[src/rtl/mem_bus_ctrl_pkg.sv]
// Shared definitions for the memory bus controller: bus widths and FSM state encoding.
package mem_bus_ctrl_pkg;

    // Highest bit index of the processor data and word-address buses.
    localparam int DATA_INDEX_LIMIT    = 31;
    localparam int ADDRESS_INDEX_LIMIT = 25;

    // Controller states; the encodings match the existing project definitions.
    typedef enum logic [1:0] {
        MBC_IDLE   = 2'b00,
        MBC_ACCESS = 2'b01,
        MBC_DONE   = 2'b10
    } mbc_state_e;

    // A read and a write rising on the same clock cannot be serviced as one access.
    function automatic logic is_illegal_req(input logic rd_edge, input logic wr_edge);
        return rd_edge & wr_edge;
    endfunction

endpackage

[src/rtl/mem_bus_timer.sv]
// Wait-state counter for one memory access: cleared at acceptance, counts
// ACCESS cycles without an acknowledge, flags the last permitted cycle.
module mem_bus_timer #(
    parameter int TIMEOUT = 16
) (
    input  logic CLK,
    input  logic RST,
    input  logic clear,
    input  logic enable,
    output logic expire
);

    localparam int CNT_W = $clog2(TIMEOUT + 1);

    logic [CNT_W-1:0] count_reg;

    // Count wait cycles; the counter saturates instead of wrapping.
    always_ff @(posedge CLK or negedge RST) begin
        if (!RST) begin
            count_reg <= '0;
        end else if (clear) begin
            count_reg <= '0;
        end else if (enable && (count_reg != {CNT_W{1'b1}})) begin
            count_reg <= count_reg + CNT_W'(1);
        end
    end

    // The access is aborted on the edge where TIMEOUT-1 wait cycles have already elapsed.
    always_comb begin
        expire = (count_reg == CNT_W'(TIMEOUT - 1));
    end

endmodule

[src/rtl/mem_bus_ctrl.sv]
// Memory bus controller: converts level READ/WRITE requests from the control
// unit into a single strobed memory access each, with a wait-state timeout.
module mem_bus_ctrl
    import mem_bus_ctrl_pkg::*;
#(
    parameter int DATA_W  = DATA_INDEX_LIMIT + 1,
    parameter int ADDR_W  = ADDRESS_INDEX_LIMIT + 1,
    parameter int TIMEOUT = 16
) (
    input  logic              CLK,
    input  logic              RST,
    input  logic              REQ_READ,
    input  logic              REQ_WRITE,
    input  logic [ADDR_W-1:0] REQ_ADDR,
    input  logic [DATA_W-1:0] REQ_WDATA,
    output logic [DATA_W-1:0] RDATA,
    output logic              BUSY,
    output logic              DONE,
    output logic              ERR,
    output logic [ADDR_W-1:0] MEM_ADDR,
    output logic [DATA_W-1:0] MEM_WDATA,
    output logic              MEM_READ,
    output logic              MEM_WRITE,
    input  logic [DATA_W-1:0] MEM_RDATA,
    input  logic              MEM_ACK
);

    mbc_state_e        state_reg,     state_next;
    logic              prev_rd_reg,   prev_wr_reg;
    logic [DATA_W-1:0] rdata_reg,     rdata_next;
    logic [ADDR_W-1:0] mem_addr_reg,  mem_addr_next;
    logic [DATA_W-1:0] mem_wdata_reg, mem_wdata_next;
    logic              mem_read_reg,  mem_read_next;
    logic              mem_write_reg, mem_write_next;
    logic              busy_reg,      busy_next;
    logic              done_reg,      done_next;
    logic              err_reg,       err_next;

    logic              rd_edge, wr_edge;
    logic              tmr_clear, tmr_enable, tmr_expire;

    mem_bus_timer #(
        .TIMEOUT (TIMEOUT)
    ) u_timer (
        .CLK    (CLK),
        .RST    (RST),
        .clear  (tmr_clear),
        .enable (tmr_enable),
        .expire (tmr_expire)
    );

    // Rising-edge detection; history cleared by reset so a request already
    // high when reset releases is seen as new.
    always_comb begin
        rd_edge = REQ_READ  & ~prev_rd_reg;
        wr_edge = REQ_WRITE & ~prev_wr_reg;
    end

    // Request history is tracked every cycle regardless of state, so a level
    // held through an access never re-triggers.
    always_ff @(posedge CLK or negedge RST) begin
        if (!RST) begin
            prev_rd_reg <= 1'b0;
            prev_wr_reg <= 1'b0;
        end else begin
            prev_rd_reg <= REQ_READ;
            prev_wr_reg <= REQ_WRITE;
        end
    end

    // Next-state and next-output logic; every output is registered from these values.
    always_comb begin
        state_next     = state_reg;
        rdata_next     = rdata_reg;
        mem_addr_next  = mem_addr_reg;
        mem_wdata_next = mem_wdata_reg;
        mem_read_next  = mem_read_reg;
        mem_write_next = mem_write_reg;
        done_next      = 1'b0;
        err_next       = 1'b0;
        tmr_clear      = 1'b0;
        tmr_enable     = 1'b0;

        unique case (state_reg)
            MBC_IDLE: begin
                if (is_illegal_req(rd_edge, wr_edge)) begin
                    state_next = MBC_DONE;
                    done_next  = 1'b1;
                    err_next   = 1'b1;
                end else if (rd_edge) begin
                    state_next    = MBC_ACCESS;
                    mem_addr_next = REQ_ADDR;
                    mem_read_next = 1'b1;
                    tmr_clear     = 1'b1;
                end else if (wr_edge) begin
                    state_next     = MBC_ACCESS;
                    mem_addr_next  = REQ_ADDR;
                    mem_wdata_next = REQ_WDATA;
                    mem_write_next = 1'b1;
                    tmr_clear      = 1'b1;
                end
            end
            MBC_ACCESS: begin
                // An acknowledge on the final permitted cycle still counts as success.
                if (MEM_ACK) begin
                    if (mem_read_reg) begin
                        rdata_next = MEM_RDATA;
                    end
                    mem_read_next  = 1'b0;
                    mem_write_next = 1'b0;
                    done_next      = 1'b1;
                    state_next     = MBC_DONE;
                end else if (tmr_expire) begin
                    mem_read_next  = 1'b0;
                    mem_write_next = 1'b0;
                    done_next      = 1'b1;
                    err_next       = 1'b1;
                    state_next     = MBC_DONE;
                end else begin
                    tmr_enable = 1'b1;
                end
            end
            MBC_DONE: begin
                state_next = MBC_IDLE;
            end
            default: begin
                state_next     = MBC_IDLE;
                mem_read_next  = 1'b0;
                mem_write_next = 1'b0;
            end
        endcase

        busy_next = (state_next != MBC_IDLE);
    end

    // State and output registers; reset abandons any access without a DONE pulse.
    always_ff @(posedge CLK or negedge RST) begin
        if (!RST) begin
            state_reg     <= MBC_IDLE;
            rdata_reg     <= '0;
            mem_addr_reg  <= '0;
            mem_wdata_reg <= '0;
            mem_read_reg  <= 1'b0;
            mem_write_reg <= 1'b0;
            busy_reg      <= 1'b0;
            done_reg      <= 1'b0;
            err_reg       <= 1'b0;
        end else begin
            state_reg     <= state_next;
            rdata_reg     <= rdata_next;
            mem_addr_reg  <= mem_addr_next;
            mem_wdata_reg <= mem_wdata_next;
            mem_read_reg  <= mem_read_next;
            mem_write_reg <= mem_write_next;
            busy_reg      <= busy_next;
            done_reg      <= done_next;
            err_reg       <= err_next;
        end
    end

    // Drive ports straight from their registers.
    always_comb begin
        RDATA     = rdata_reg;
        BUSY      = busy_reg;
        DONE      = done_reg;
        ERR       = err_reg;
        MEM_ADDR  = mem_addr_reg;
        MEM_WDATA = mem_wdata_reg;
        MEM_READ  = mem_read_reg;
        MEM_WRITE = mem_write_reg;
    end

endmodule

[config.mk]
export PLATFORM = ihp-sg13g2
export DESIGN_NAME = mem_bus_ctrl
export DESIGN_NICKNAME = d
export VERILOG_FILES = /design/src/rtl/mem_bus_ctrl_pkg.sv /design/src/rtl/mem_bus_timer.sv /design/src/rtl/mem_bus_ctrl.sv
export SDC_FILE = /design/constraint.sdc
export NUM_CORES = 1
export LEC_CHECK = 0
export CORE_UTILIZATION = 54
export DETAILED_ROUTE_END_ITERATION = 6
export DONT_BUFFER_PORTS = 1
export GPL_TIMING_DRIVEN = 0
export PLACE_DENSITY = 0.85
export SLEW_MARGIN = 20
export SYNTH_ARGS = -nofsm -noshare
export SYNTH_HDL_FRONTEND = slang
export SYNTH_SLANG_ARGS = --single-unit
[constraint.sdc]
create_clock -name CLK -period 1 [get_ports CLK]
set_input_delay 0.05 -clock CLK [delete_from_list [all_inputs] [get_ports CLK]]
set_output_delay 0.05 -clock CLK [all_outputs]
set_load 0.01 [all_outputs]
==> results of run 1 <==
-- layer usage --
layer   wire [µm]  vias to the layer above
Metal1          -                     1265
Metal2       9970                     1305
Metal3       6810                       54
Metal4        276                        0
Metal5          0                        -
-- worst max-delay path, stage by stage, from the launching register on --
cell	delay (ns)
dfrbpq_1	0.17
nand2b_2	0.13
xnor2_1	0.15
nand2_2	0.15
buf_8	0.12
buf_16	0.08
mux2_1	0.15
-- area by class of cell --
| type | count | area, µm² | share of cell area [%] |
|---|---|---|---|
| Buffer | 8 | 298 | 2.93 |
| Sequential cell | 103 | 5050 | 49.7 |
| Multi-Input combinational cell | 129 | 2040 | 20.1 |
| Inverter | 5 | 27.2 | 0.268 |
| Clock inverter | 9 | 49.0 | 0.483 |
| Clock buffer | 23 | 435 | 4.29 |
| Timing Repair Buffer | 128 | 2250 | 22.1 |
-- cells by family after synthesis --
family,share of synthesized area (%)
AO/OA/AOI/OAI,1.52
XOR/XNOR,0.199
buffers and inverters,2.91
flip-flops,69.2
multiplexers,22.4
AND/OR/NAND/NOR,3.78
-- through the flow --
| stage | instances | setup slack, ns | power [W] | hold slack [ns] | util (%) |
|---|---|---|---|---|---|
| 2_1_floorplan | 246 | -0.00470 | 0.0105 | 0.0822 | - |
| 3_3_place_gp | 246 | -0.137 | 0.0111 | 0.0836 | 55.6 |
| 3_5_place_dp | 255 | -0.402 | 0.0113 | 0.0836 | 56.1 |
| 4_1_cts | 395 | -0.0162 | 0.0141 | -0.278 | 74.6 |
| 5_1_grt | 405 | -0.145 | 0.0149 | -0.166 | 77.4 |
| 6_report | 405 | -0.0762 | 0.0144 | -0.185 | 77.4 |
-- how the worst max path moves through the flow --
| stage | cells past startpoint | end | slack [ns] | startpoint |
|---|---|---|---|---|
| floorplan | 4 | RDATA[0] | -0.005 | DONE |
| global placement | 4 | RDATA[20] | -0.14 | DONE |
| detailed placement | 5 | RDATA[8] | -0.40 | DONE |
| CTS | 7 | u_timer.count_reg[0] | -0.02 | prev_rd_reg |
| global route | 6 | MEM_ADDR[10] | -0.15 | prev_rd_reg |
| finish | 6 | MEM_ADDR[3] | -0.08 | prev_rd_reg |
-- Yosys cell counts, drive strengths merged --
| cell | number |
|---|---|
| nand3 | 2 |
| xnor2 | 1 |
| inv | 5 |
| and2 | 2 |
| and3 | 1 |
| a221oi | 2 |
| o21ai | 3 |
| or3 | 1 |
| buf | 9 |
| dfrbpq | 103 |
| nor2b | 2 |
| a22oi | 1 |
| nand2b | 4 |
| nand2 | 7 |
| nor2 | 4 |
| mux2 | 90 |
| a21oi | 2 |
| a21o | 2 |
| nor3 | 4 |
| nand4 | 1 |
-- power breakdown --
| group | switching (W) | internal (W) |
|---|---|---|
| clock | 0.00102 | 0.00130 |
| sequential | 0.00141 | 0.00818 |
| combinational | 0.000700 | 0.00175 |
| total | 0.00313 | 0.0112 |
-- what timing repair did --
item	CTS	global route
endpoints found under the hold margin	204	104
hold buffers	92	1
setup buffers	16	14
gates resized for setup	40	20
endpoints found under the setup margin	87	84
pin swaps	7	10
-- cells in the final DEF (no fill, tap or decap), types with 3 or more instances in the layout --
master,Yosys,routed
dfrbpq_1,103,101
dlygate4sd3_1,0,93
buf_1,0,19
buf_8,6,26
o21ai_1,3,3
mux2_1,90,90
buf_2,0,5
nand2_1,5,5
inv_1,5,14
buf_16,0,14
==> results.rst, run 1 <==
.. list-table::
   :header-rows: 1

   * - Metric
     - Value
   * - CTS buffer count
     - 17
   * - R2r endpoint
     - MEM_ADDR[3]
   * - Chip Width
     - 151 µm
   * - Number of warnings printed during yosys synthesis
     - 1
   * - Flop and latch count out of synthesis
     - 103
   * - CTS tree
     - done
   * - Critical Path AT
     - 1.29 ns
   * - Area leader, netlist
     - dfrbpq_1
   * - Sequential-to-total area share from yosys stat
     - 69.2%
   * - Total routed wirelength
     - 17100 µm
   * - Critical Setup Path Class
     - reg2reg
   * - Transition time at the pin with the least slew margin
     - 0.249 ns
   * - Final Hold Vio Count
     - 103
   * - Maximum ir drop on the vdd rail
     - 19.0 mV
   * - Initial Util
     - 55.6%
   * - Violated checks
     - hold timing, fanout limit, setup timing
   * - R2r worst-path depth
     - 6
   * - Cell Area, Synth
     - 7290 µm²
   * - Minimum clock period
     - 1.08 ns
   * - Count of unique library cells instantiated by Yosys
     - 26
   * - Remaining global-route overflow
     - 0
   * - Area delta synth->final
     - 39.2%
   * - Endpoint required time on the critical path
     - 1.21 ns
   * - Grt Metal2 use
     - 27.0%
   * - Clock tree buffer depth
     - 2
   * - Leakage Power
     - 315 nW
   * - Critical path capture point type
     - flop
   * - Standard cell core area
     - 13100 µm²
   * - # Max-Cap Violations
     - 0
   * - Root buffer cell
     - buf_4
   * - Detailed placer's ending HPWL
     - 10300 µm
   * - Routed vias
     - 2624
   * - Element type at the critical path start
     - flop
   * - Total of buffers placed on input and output ports
     - 0
   * - Per-cell routed wire length
     - 42.1 µm
   * - Count of pins on the block boundary
     - 190
   * - Tapcell Cnt
     - 0
   * - Global-route layer with the greatest usage
     - Metal2
   * - Deepest level of the CTS H-tree
     - 4
   * - Largest net degree at the start of global routing
     - 104
   * - Overall global routing resource usage
     - 9.76%
   * - Clock Sinks
     - 103
   * - Ranking of synthesized cells by area
     - dfrbpq_1 69%, mux2_1 22%, buf_8 1.9%
   * - Post-Syn Instances
     - 246
   * - Floorplan die area
     - 22900 µm²
   * - Proportion of layout cells with a drive suffix above 1
     - 14.3%
   * - Post-route worst hold slack
     - -0.185 ns
   * - Reg-to-reg critical path startpoint
     - prev_rd_reg
   * - DRC Markers
     - 0
   * - Max Fanout on Critical Path
     - 8
   * - Number of DRC markers after the initial detailed-route iteration
     - 160
   * - Unrepaired setup endpoints after global routing
     - yes
   * - Count of final max-slew check failures
     - 0
   * - Count of final setup violators
     - 58
   * - Max-fanout violation count
     - 1
   * - Instance area after placement
     - 7360 µm²
   * - Slack of the worst reg-to-reg path
     - -0.08 ns
   * - Clock transition at path regs
     - 0.04 ns
   * - Global Route Metal4 Usage
     - 0.158%
   * - Final estimated routing congestion in global placement
     - 0.571
   * - Vias per inst
     - 6.48
   * - Run status
     - complete, but fails checks
   * - Antenna violations before repair
     - 0
   * - Num rows
     - 30
   * - Worst slew margin relative to its limit
     - 90.1%
   * - Filler Cell Count
     - 389
   * - Number of optimization iterations in the first detailed-route pass
     - 4
   * - First-pass GRT wire length
     - 24100 µm
   * - Power density over cell area
     - 1410 nW/µm²
   * - Accumulated negative setup slack
     - -2.03 ns
   * - Tightest Hold Check Type
     - in2async
   * - Area share of the largest cell type after synthesis
     - 69.2%
   * - Least setup slack across all paths after layout
     - -0.0762 ns
   * - Number of global-route vias before repair
     - 2745
   * - Number of antenna diodes
     - 0
   * - Cell area after layout
     - 10100 µm²
   * - Syn_nets
     - 341
   * - F_max
     - 0.929 GHz
   * - Final period utilization
     - 108%
   * - Number of nets at the end of the flow
     - 487
   * - Mean area per synthesized cell
     - 29.6 µm²
   * - Metal3 Use GR
     - 13.6%
   * - Final ANT Viol Nets
     - 0
   * - Worst Skew
     - 0.00784 ns
   * - Die outline height
     - 151 µm
   * - Source-to-sink clock delay at the later pin of the worst-skew pair
     - 0.34 ns
No activity file was read; power rests on OpenSTA's default activity.
==> inputs of run 2 (changes only) <==
--- a/config.mk
+++ b/config.mk
@@ -5,11 +5,13 @@
 export SDC_FILE = /design/constraint.sdc
 export NUM_CORES = 1
 export LEC_CHECK = 0
+export CORE_MARGIN = 20
 export CORE_UTILIZATION = 54
 export DETAILED_ROUTE_END_ITERATION = 6
 export DONT_BUFFER_PORTS = 1
 export GPL_TIMING_DRIVEN = 0
 export PLACE_DENSITY = 0.85
+export SKIP_CTS_REPAIR_TIMING = 1
 export SLEW_MARGIN = 20
 export SYNTH_ARGS = -nofsm -noshare
 export SYNTH_HDL_FRONTEND = slang
==> results.rst, run 2 (synthesis results as in run 1) <==
.. list-table::
   :header-rows: 1

   * - Metric
     - Value
   * - Deepest level of the CTS H-tree
     - 4
   * - Number of nets at the end of the flow
     - 482
   * - Worst slew margin relative to its limit
     - 90.9%
   * - Proportion of layout cells with a drive suffix above 1
     - 12.4%
   * - Clock Sinks
     - 103
   * - Power dissipated by switching net loads
     - 0.00311 W
   * - Per-cell routed wire length
     - 43.3 µm
   * - Area delta synth->final
     - 37.4%
   * - Maximum ir drop on the vdd rail
     - 20.5 mV
   * - # Max-Cap Violations
     - 0
   * - Final period utilization
     - 109%
   * - Vias per inst
     - 6.31
   * - Total of buffers placed on input and output ports
     - 0
   * - Leakage Power
     - 316 nW
   * - Max-fanout violation count
     - 1
   * - Clock tree buffer depth
     - 2
   * - Num rows
     - 30
   * - Count of pins on the block boundary
     - 190
   * - Violated checks
     - hold timing, fanout limit, setup timing
   * - CTS tree
     - done
   * - Floorplan die area
     - 24400 µm²
   * - DRC Markers
     - 0
   * - Initial Util
     - 55.6%
   * - Largest net degree at the start of global routing
     - 104
   * - Element type at the critical path start
     - flop
   * - Final ANT Viol Nets
     - 0
   * - F_max
     - 0.916 GHz
   * - Worst Setup Slack post-DPL
     - -0.394 ns
   * - Number of DRC markers after the initial detailed-route iteration
     - 117
   * - Sequential power share
     - 67.6%
   * - Least setup slack across all paths after layout
     - -0.0919 ns
   * - Critical Path AT
     - 1.31 ns
   * - Die outline height
     - 156 µm
   * - Chip Width
     - 156 µm
   * - Critical path capture point type
     - flop
   * - Cell Int Power
     - 0.0111 W
   * - Most used cells in the layout excluding fill and tap cells
     - 102 x dfrbpq_1, 93 x dlygate4sd3_1, 90 x mux2_1
   * - Power density over cell area
     - 1420 nW/µm²
   * - Remaining global-route overflow
     - 0
   * - Relative contribution of the clock network to total power
     - 15.7%
   * - Final Power
     - 0.0142 W
   * - First-pass GRT wire length
     - 18900 µm
   * - Routed vias
     - 2485
   * - Final Hold Vio Count
     - 103
   * - Tightest Hold Check Type
     - in2async
   * - Unrepaired setup endpoints after global routing
     - yes
   * - Overall global routing resource usage
     - 7.40%
   * - Source-to-sink clock delay at the later pin of the worst-skew pair
     - 0.34 ns
   * - Endpoint required time on the critical path
     - 1.21 ns
   * - Power share of the combinational group
     - 16.7%
   * - Standard cell core area
     - 13100 µm²
   * - Number of optimization iterations in the first detailed-route pass
     - 4
   * - Transition time at the pin with the least slew margin
     - 0.227 ns
   * - Max Fanout on Critical Path
     - 8
   * - Root buffer cell
     - buf_4
   * - Critical Setup Path Class
     - reg2reg
   * - Number of global-route vias before repair
     - 2208
   * - Run status
     - complete, but fails checks
   * - Antenna violations before repair
     - 0
   * - Minimum clock period
     - 1.09 ns
   * - Final estimated routing congestion in global placement
     - 0.532
   * - Post-route worst hold slack
     - -0.182 ns
   * - Clock transition at path regs
     - 0.04 ns
   * - Tapcell Cnt
     - 0
   * - Count of final max-slew check failures
     - 0
   * - Switching power as a share of total power
     - 21.9%
   * - Total routed wirelength
     - 17100 µm
   * - Number of antenna diodes
     - 0
   * - CTS buffer count
     - 17
   * - Detailed placer's ending HPWL
     - 10600 µm
   * - Count of final setup violators
     - 50
   * - Most common cell after layout, fill and taps aside
     - dfrbpq_1
   * - Worst Skew
     - 0.00410 ns
[run 2: critical path, stage by stage (launching register included)]
cell and delay (ns):
dfrbpq_2 0.23, nand2b_2 0.16, nor3_2 0.12, buf_8 0.13, buf_16 0.08, buf_16 0.07, mux2_1 0.18
[run 2: metrics by stage]
step / cell area, µm² / hold slack (ns) / std cells / TNS [ns] / util (%)
floorplan: 7290 / 0.0822 / 246 / -0.141 / -
global placement: 7290 / 0.0839 / 246 / -4.86 / 55.6
detailed placement: 7360 / 0.0838 / 255 / -20.86 / 56.1
CTS: 7800 / -0.273 / 281 / -22.06 / 59.5
global route: 10000 / -0.149 / 394 / -4.16 / 76.4
finish: 10000 / -0.182 / 394 / -1.94 / 76.4
[run 2: worst paths after layout]
| path | to | startpoint | cells after the start | slack [ns] |
|---|---|---|---|---|
| setup / recovery | RDATA[21] | DONE | 6 | -0.09 |
| hold / removal | MEM_WDATA[29] | RST | 0 | -0.18 |
| setup reg to reg | RDATA[21] | DONE | 6 | -0.09 |
| hold reg to reg | u_timer.count_reg[4] | u_timer.count_reg[4] | 1 | 0.28 |
| max in group asynchronous | MEM_WDATA[10] | RST | 0 | 1.11 |
| min in group CLK | DONE | REQ_READ | 4 | 0.03 |
[run 2: power groups by stage]
stage,registers [W],clock network (W),logic (W)
finish,0.00960,0.00224,0.00237
detailed placement,0.00962,0,0.00163
CTS,0.00959,0.00226,0.00164
global placement,0.00960,0,0.00155
floorplan,0.00912,0,0.00143
global route,0.00979,0.00241,0.00252
[run 2: area by class of cell]
class | count | area, µm²
repair buffers | 122 | 2120
clock buffers | 17 | 392
fillers | 400 | 3100
multi-input cells | 129 | 2040
plain buffers | 9 | 343
flip-flops and latches | 103 | 5050
clock inverters | 9 | 49.0
inverters | 5 | 27.2
[run 2: routing by layer]
layer | GRT usage [%] | wire [µm]
Metal5 | 0 | 0
Metal4 | 0 | 219
Metal3 | 12.1 | 7090
Metal2 | 18.2 | 9770
==> inputs of run 3 (changes only) <==
--- a/config.mk
+++ b/config.mk
@@ -9,7 +9,7 @@
 export CORE_UTILIZATION = 54
 export DETAILED_ROUTE_END_ITERATION = 6
 export DONT_BUFFER_PORTS = 1
-export GPL_TIMING_DRIVEN = 0
+export MAX_ROUTING_LAYER = Metal4
 export PLACE_DENSITY = 0.85
 export SKIP_CTS_REPAIR_TIMING = 1
 export SLEW_MARGIN = 20
==> constraint.sdc (replaced) <==
create_clock -name CLK -period 1 [get_ports CLK]
set_input_delay 0.05 -clock CLK [delete_from_list [all_inputs] [get_ports CLK]]
set_output_delay 0.05 -clock CLK [all_outputs]
set_load 0.02 [all_outputs]
==> results.rst, run 3 (synthesis results as in run 1) <==
.. list-table::
   :header-rows: 1

   * - Metric
     - Value
   * - Run status
     - complete, but fails checks
   * - Violated checks
     - hold timing, fanout limit
   * - Worst Setup Slack post-DPL
     - -0.00225 ns
   * - Least setup slack across all paths after layout
     - 0.0175 ns
   * - Number of global-route vias before repair
     - 2239
   * - Number of nets at the end of the flow
     - 473
   * - Transition time at the pin with the least slew margin
     - 0.234 ns
   * - Power density over cell area
     - 1520 nW/µm²
   * - Remaining global-route overflow
     - 0
   * - Cell area after layout
     - 9570 µm²
   * - R2r endpoint
     - RDATA[31]
   * - Total of buffers placed on input and output ports
     - 0
   * - Final estimated routing congestion in global placement
     - 0.678
   * - Clock tree buffer depth
     - 2
   * - Number of optimization iterations in the first detailed-route pass
     - 4
   * - Overall global routing resource usage
     - 10.3%
   * - Tightest Hold Check Type
     - in2async
   * - # Max-Cap Violations
     - 0
   * - Maximum ir drop on the vdd rail
     - 18.2 mV
   * - Tapcell Cnt
     - 0
   * - Proportion of layout cells with a drive suffix above 1
     - 11.4%
   * - Num rows
     - 30
   * - Worst slew margin relative to its limit
     - 90.7%
   * - Source-to-sink clock delay at the later pin of the worst-skew pair
     - 0.33 ns
   * - Final Power
     - 0.0146 W
   * - CTS tree
     - done
   * - Filler Cell Count
     - 449
   * - Unrepaired setup endpoints after global routing
     - yes
   * - Power dissipated by switching net loads
     - 0.00368 W
   * - Switching power as a share of total power
     - 25.3%
   * - Max Fanout on Critical Path
     - 6
   * - Most used cells in the layout excluding fill and tap cells
     - 101 x dfrbpq_1, 93 x dlygate4sd3_1, 90 x mux2_1
   * - DRC Markers
     - 0
   * - Deepest level of the CTS H-tree
     - 4
   * - Initial Util
     - 55.6%
   * - Leakage Power
     - 330 nW
   * - Number of DRC markers after the initial detailed-route iteration
     - 145
   * - Area taken by multi-input logic gates
     - 2040 µm²
   * - Minimum clock period
     - 0.982 ns
   * - Chip Width
     - 156 µm
   * - Critical path capture point type
     - flop
   * - Cell Int Power
     - 0.0109 W
   * - Clock transition at path regs
     - 0.04 ns
   * - Element type at the critical path start
     - flop
   * - Count of final max-slew check failures
     - 0
   * - Worst Skew
     - 0.00343 ns
   * - F_max
     - 1.02 GHz
   * - Final ANT Viol Nets
     - 0
   * - CTS buffer count
     - 17
   * - Routed vias
     - 2521
   * - Total routed wirelength
     - 16100 µm
   * - First-pass GRT wire length
     - 19200 µm
   * - Count of final setup violators
     - 0
   * - Most common cell after layout, fill and taps aside
     - dfrbpq_1
   * - Relative contribution of the clock network to total power
     - 15.3%
   * - Storage element area
     - 5050 µm²
   * - Power share of the combinational group
     - 14.5%
   * - Die outline height
     - 156 µm
   * - Detailed placer's ending HPWL
     - 10700 µm
   * - Slack of the worst reg-to-reg path
     - 0.02 ns
   * - Endpoint required time on the critical path
     - 1.22 ns
   * - Clock Sinks
     - 103
   * - Max-fanout violation count
     - 1
   * - Root buffer cell
     - buf_4
   * - Per-cell routed wire length
     - 41.9 µm
   * - Vias per inst
     - 6.55
   * - Instance area after placement
     - 7480 µm²
   * - Number of antenna diodes
     - 0
   * - Floorplan die area
     - 24400 µm²
   * - Post-route worst hold slack
     - -0.182 ns
   * - Count of pins on the block boundary
     - 190
   * - Critical Setup Path Class
     - reg2reg
   * - R2r worst-path depth
     - 5
   * - Standard cell core area
     - 13100 µm²
   * - Reg-to-reg critical path startpoint
     - DONE
   * - Area delta synth->final
     - 31.3%
   * - Final period utilization
     - 98.2%
   * - Accumulated negative setup slack
     - 0 ns
   * - Final Hold Vio Count
     - 103
   * - Antenna violations before repair
     - 0
   * - Largest net degree at the start of global routing
     - 104
   * - Critical Path AT
     - 1.20 ns
   * - Sequential power share
     - 70.2%
## run 3: changes by cell type in the layout (fill, tap and decap cells not counted), sizes merged
cell	delta
buf	-9
## run 3: worst max-delay path, stage by stage (launching register included)
cell,delay (ns)
dfrbpq_2,0.20
nand2b_2,0.12
nor3_2,0.15
buf_8,0.14
buf_1,0.09
mux2_1,0.17
## run 3: layout make-up
class                      instances  share of cell area [%]
clock inverter                     9                   0.512
multi-input combinational        129                    21.3
sequential                       103                    52.7
timing repair buffer             122                    21.1
clock buffer                      17                    4.09
inverter                           5                   0.284
## run 3: how the worst max path moves through the flow
stage | startpoint | cells past startpoint | slack [ns] | to
6_report | DONE | 5 | 0.02 | RDATA[31]
5_1_grt | DONE | 5 | -0.03 | RDATA[24]
4_1_cts | DONE | 5 | -0.02 | RDATA[21]
3_5_place_dp | prev_rd_reg | 6 | -0.002 | u_timer.count_reg[4]
3_3_place_gp | prev_rd_reg | 6 | -0.006 | u_timer.count_reg[4]
2_1_floorplan | DONE | 4 | -0.03 | RDATA[0]
## run 3: power groups by stage
stage | Sequential, W | Clock (W) | Combinational, W
6_report | 0.0102 | 0.00223 | 0.00212
5_1_grt | 0.0104 | 0.00240 | 0.00228
4_1_cts | 0.0102 | 0.00224 | 0.00175
3_5_place_dp | 0.0103 | 0 | 0.00174
3_3_place_gp | 0.0102 | 0 | 0.00165
2_1_floorplan | 0.00979 | 0 | 0.00142
## run 3: per-stage QoR
stage          std cells  utilization, %
5_1_grt              385            73.0
3_3_place_gp         260            57.0
4_1_cts              286            60.4
2_1_floorplan        246               -
6_report             385            73.0
3_5_place_dp         260            57.0
## run 3: metal layers
layer / share of wire [%] / wire [µm] / global-route usage [%] / vias to the layer above
Metal1: - / - / - / 1227
Metal3: 42 / 6810 / 12.0 / 40
Metal2: 57 / 9170 / 18.4 / 1254
Metal4: 1.0 / 167 / 0 / 0
Metal5: 0 / 0 / - / -
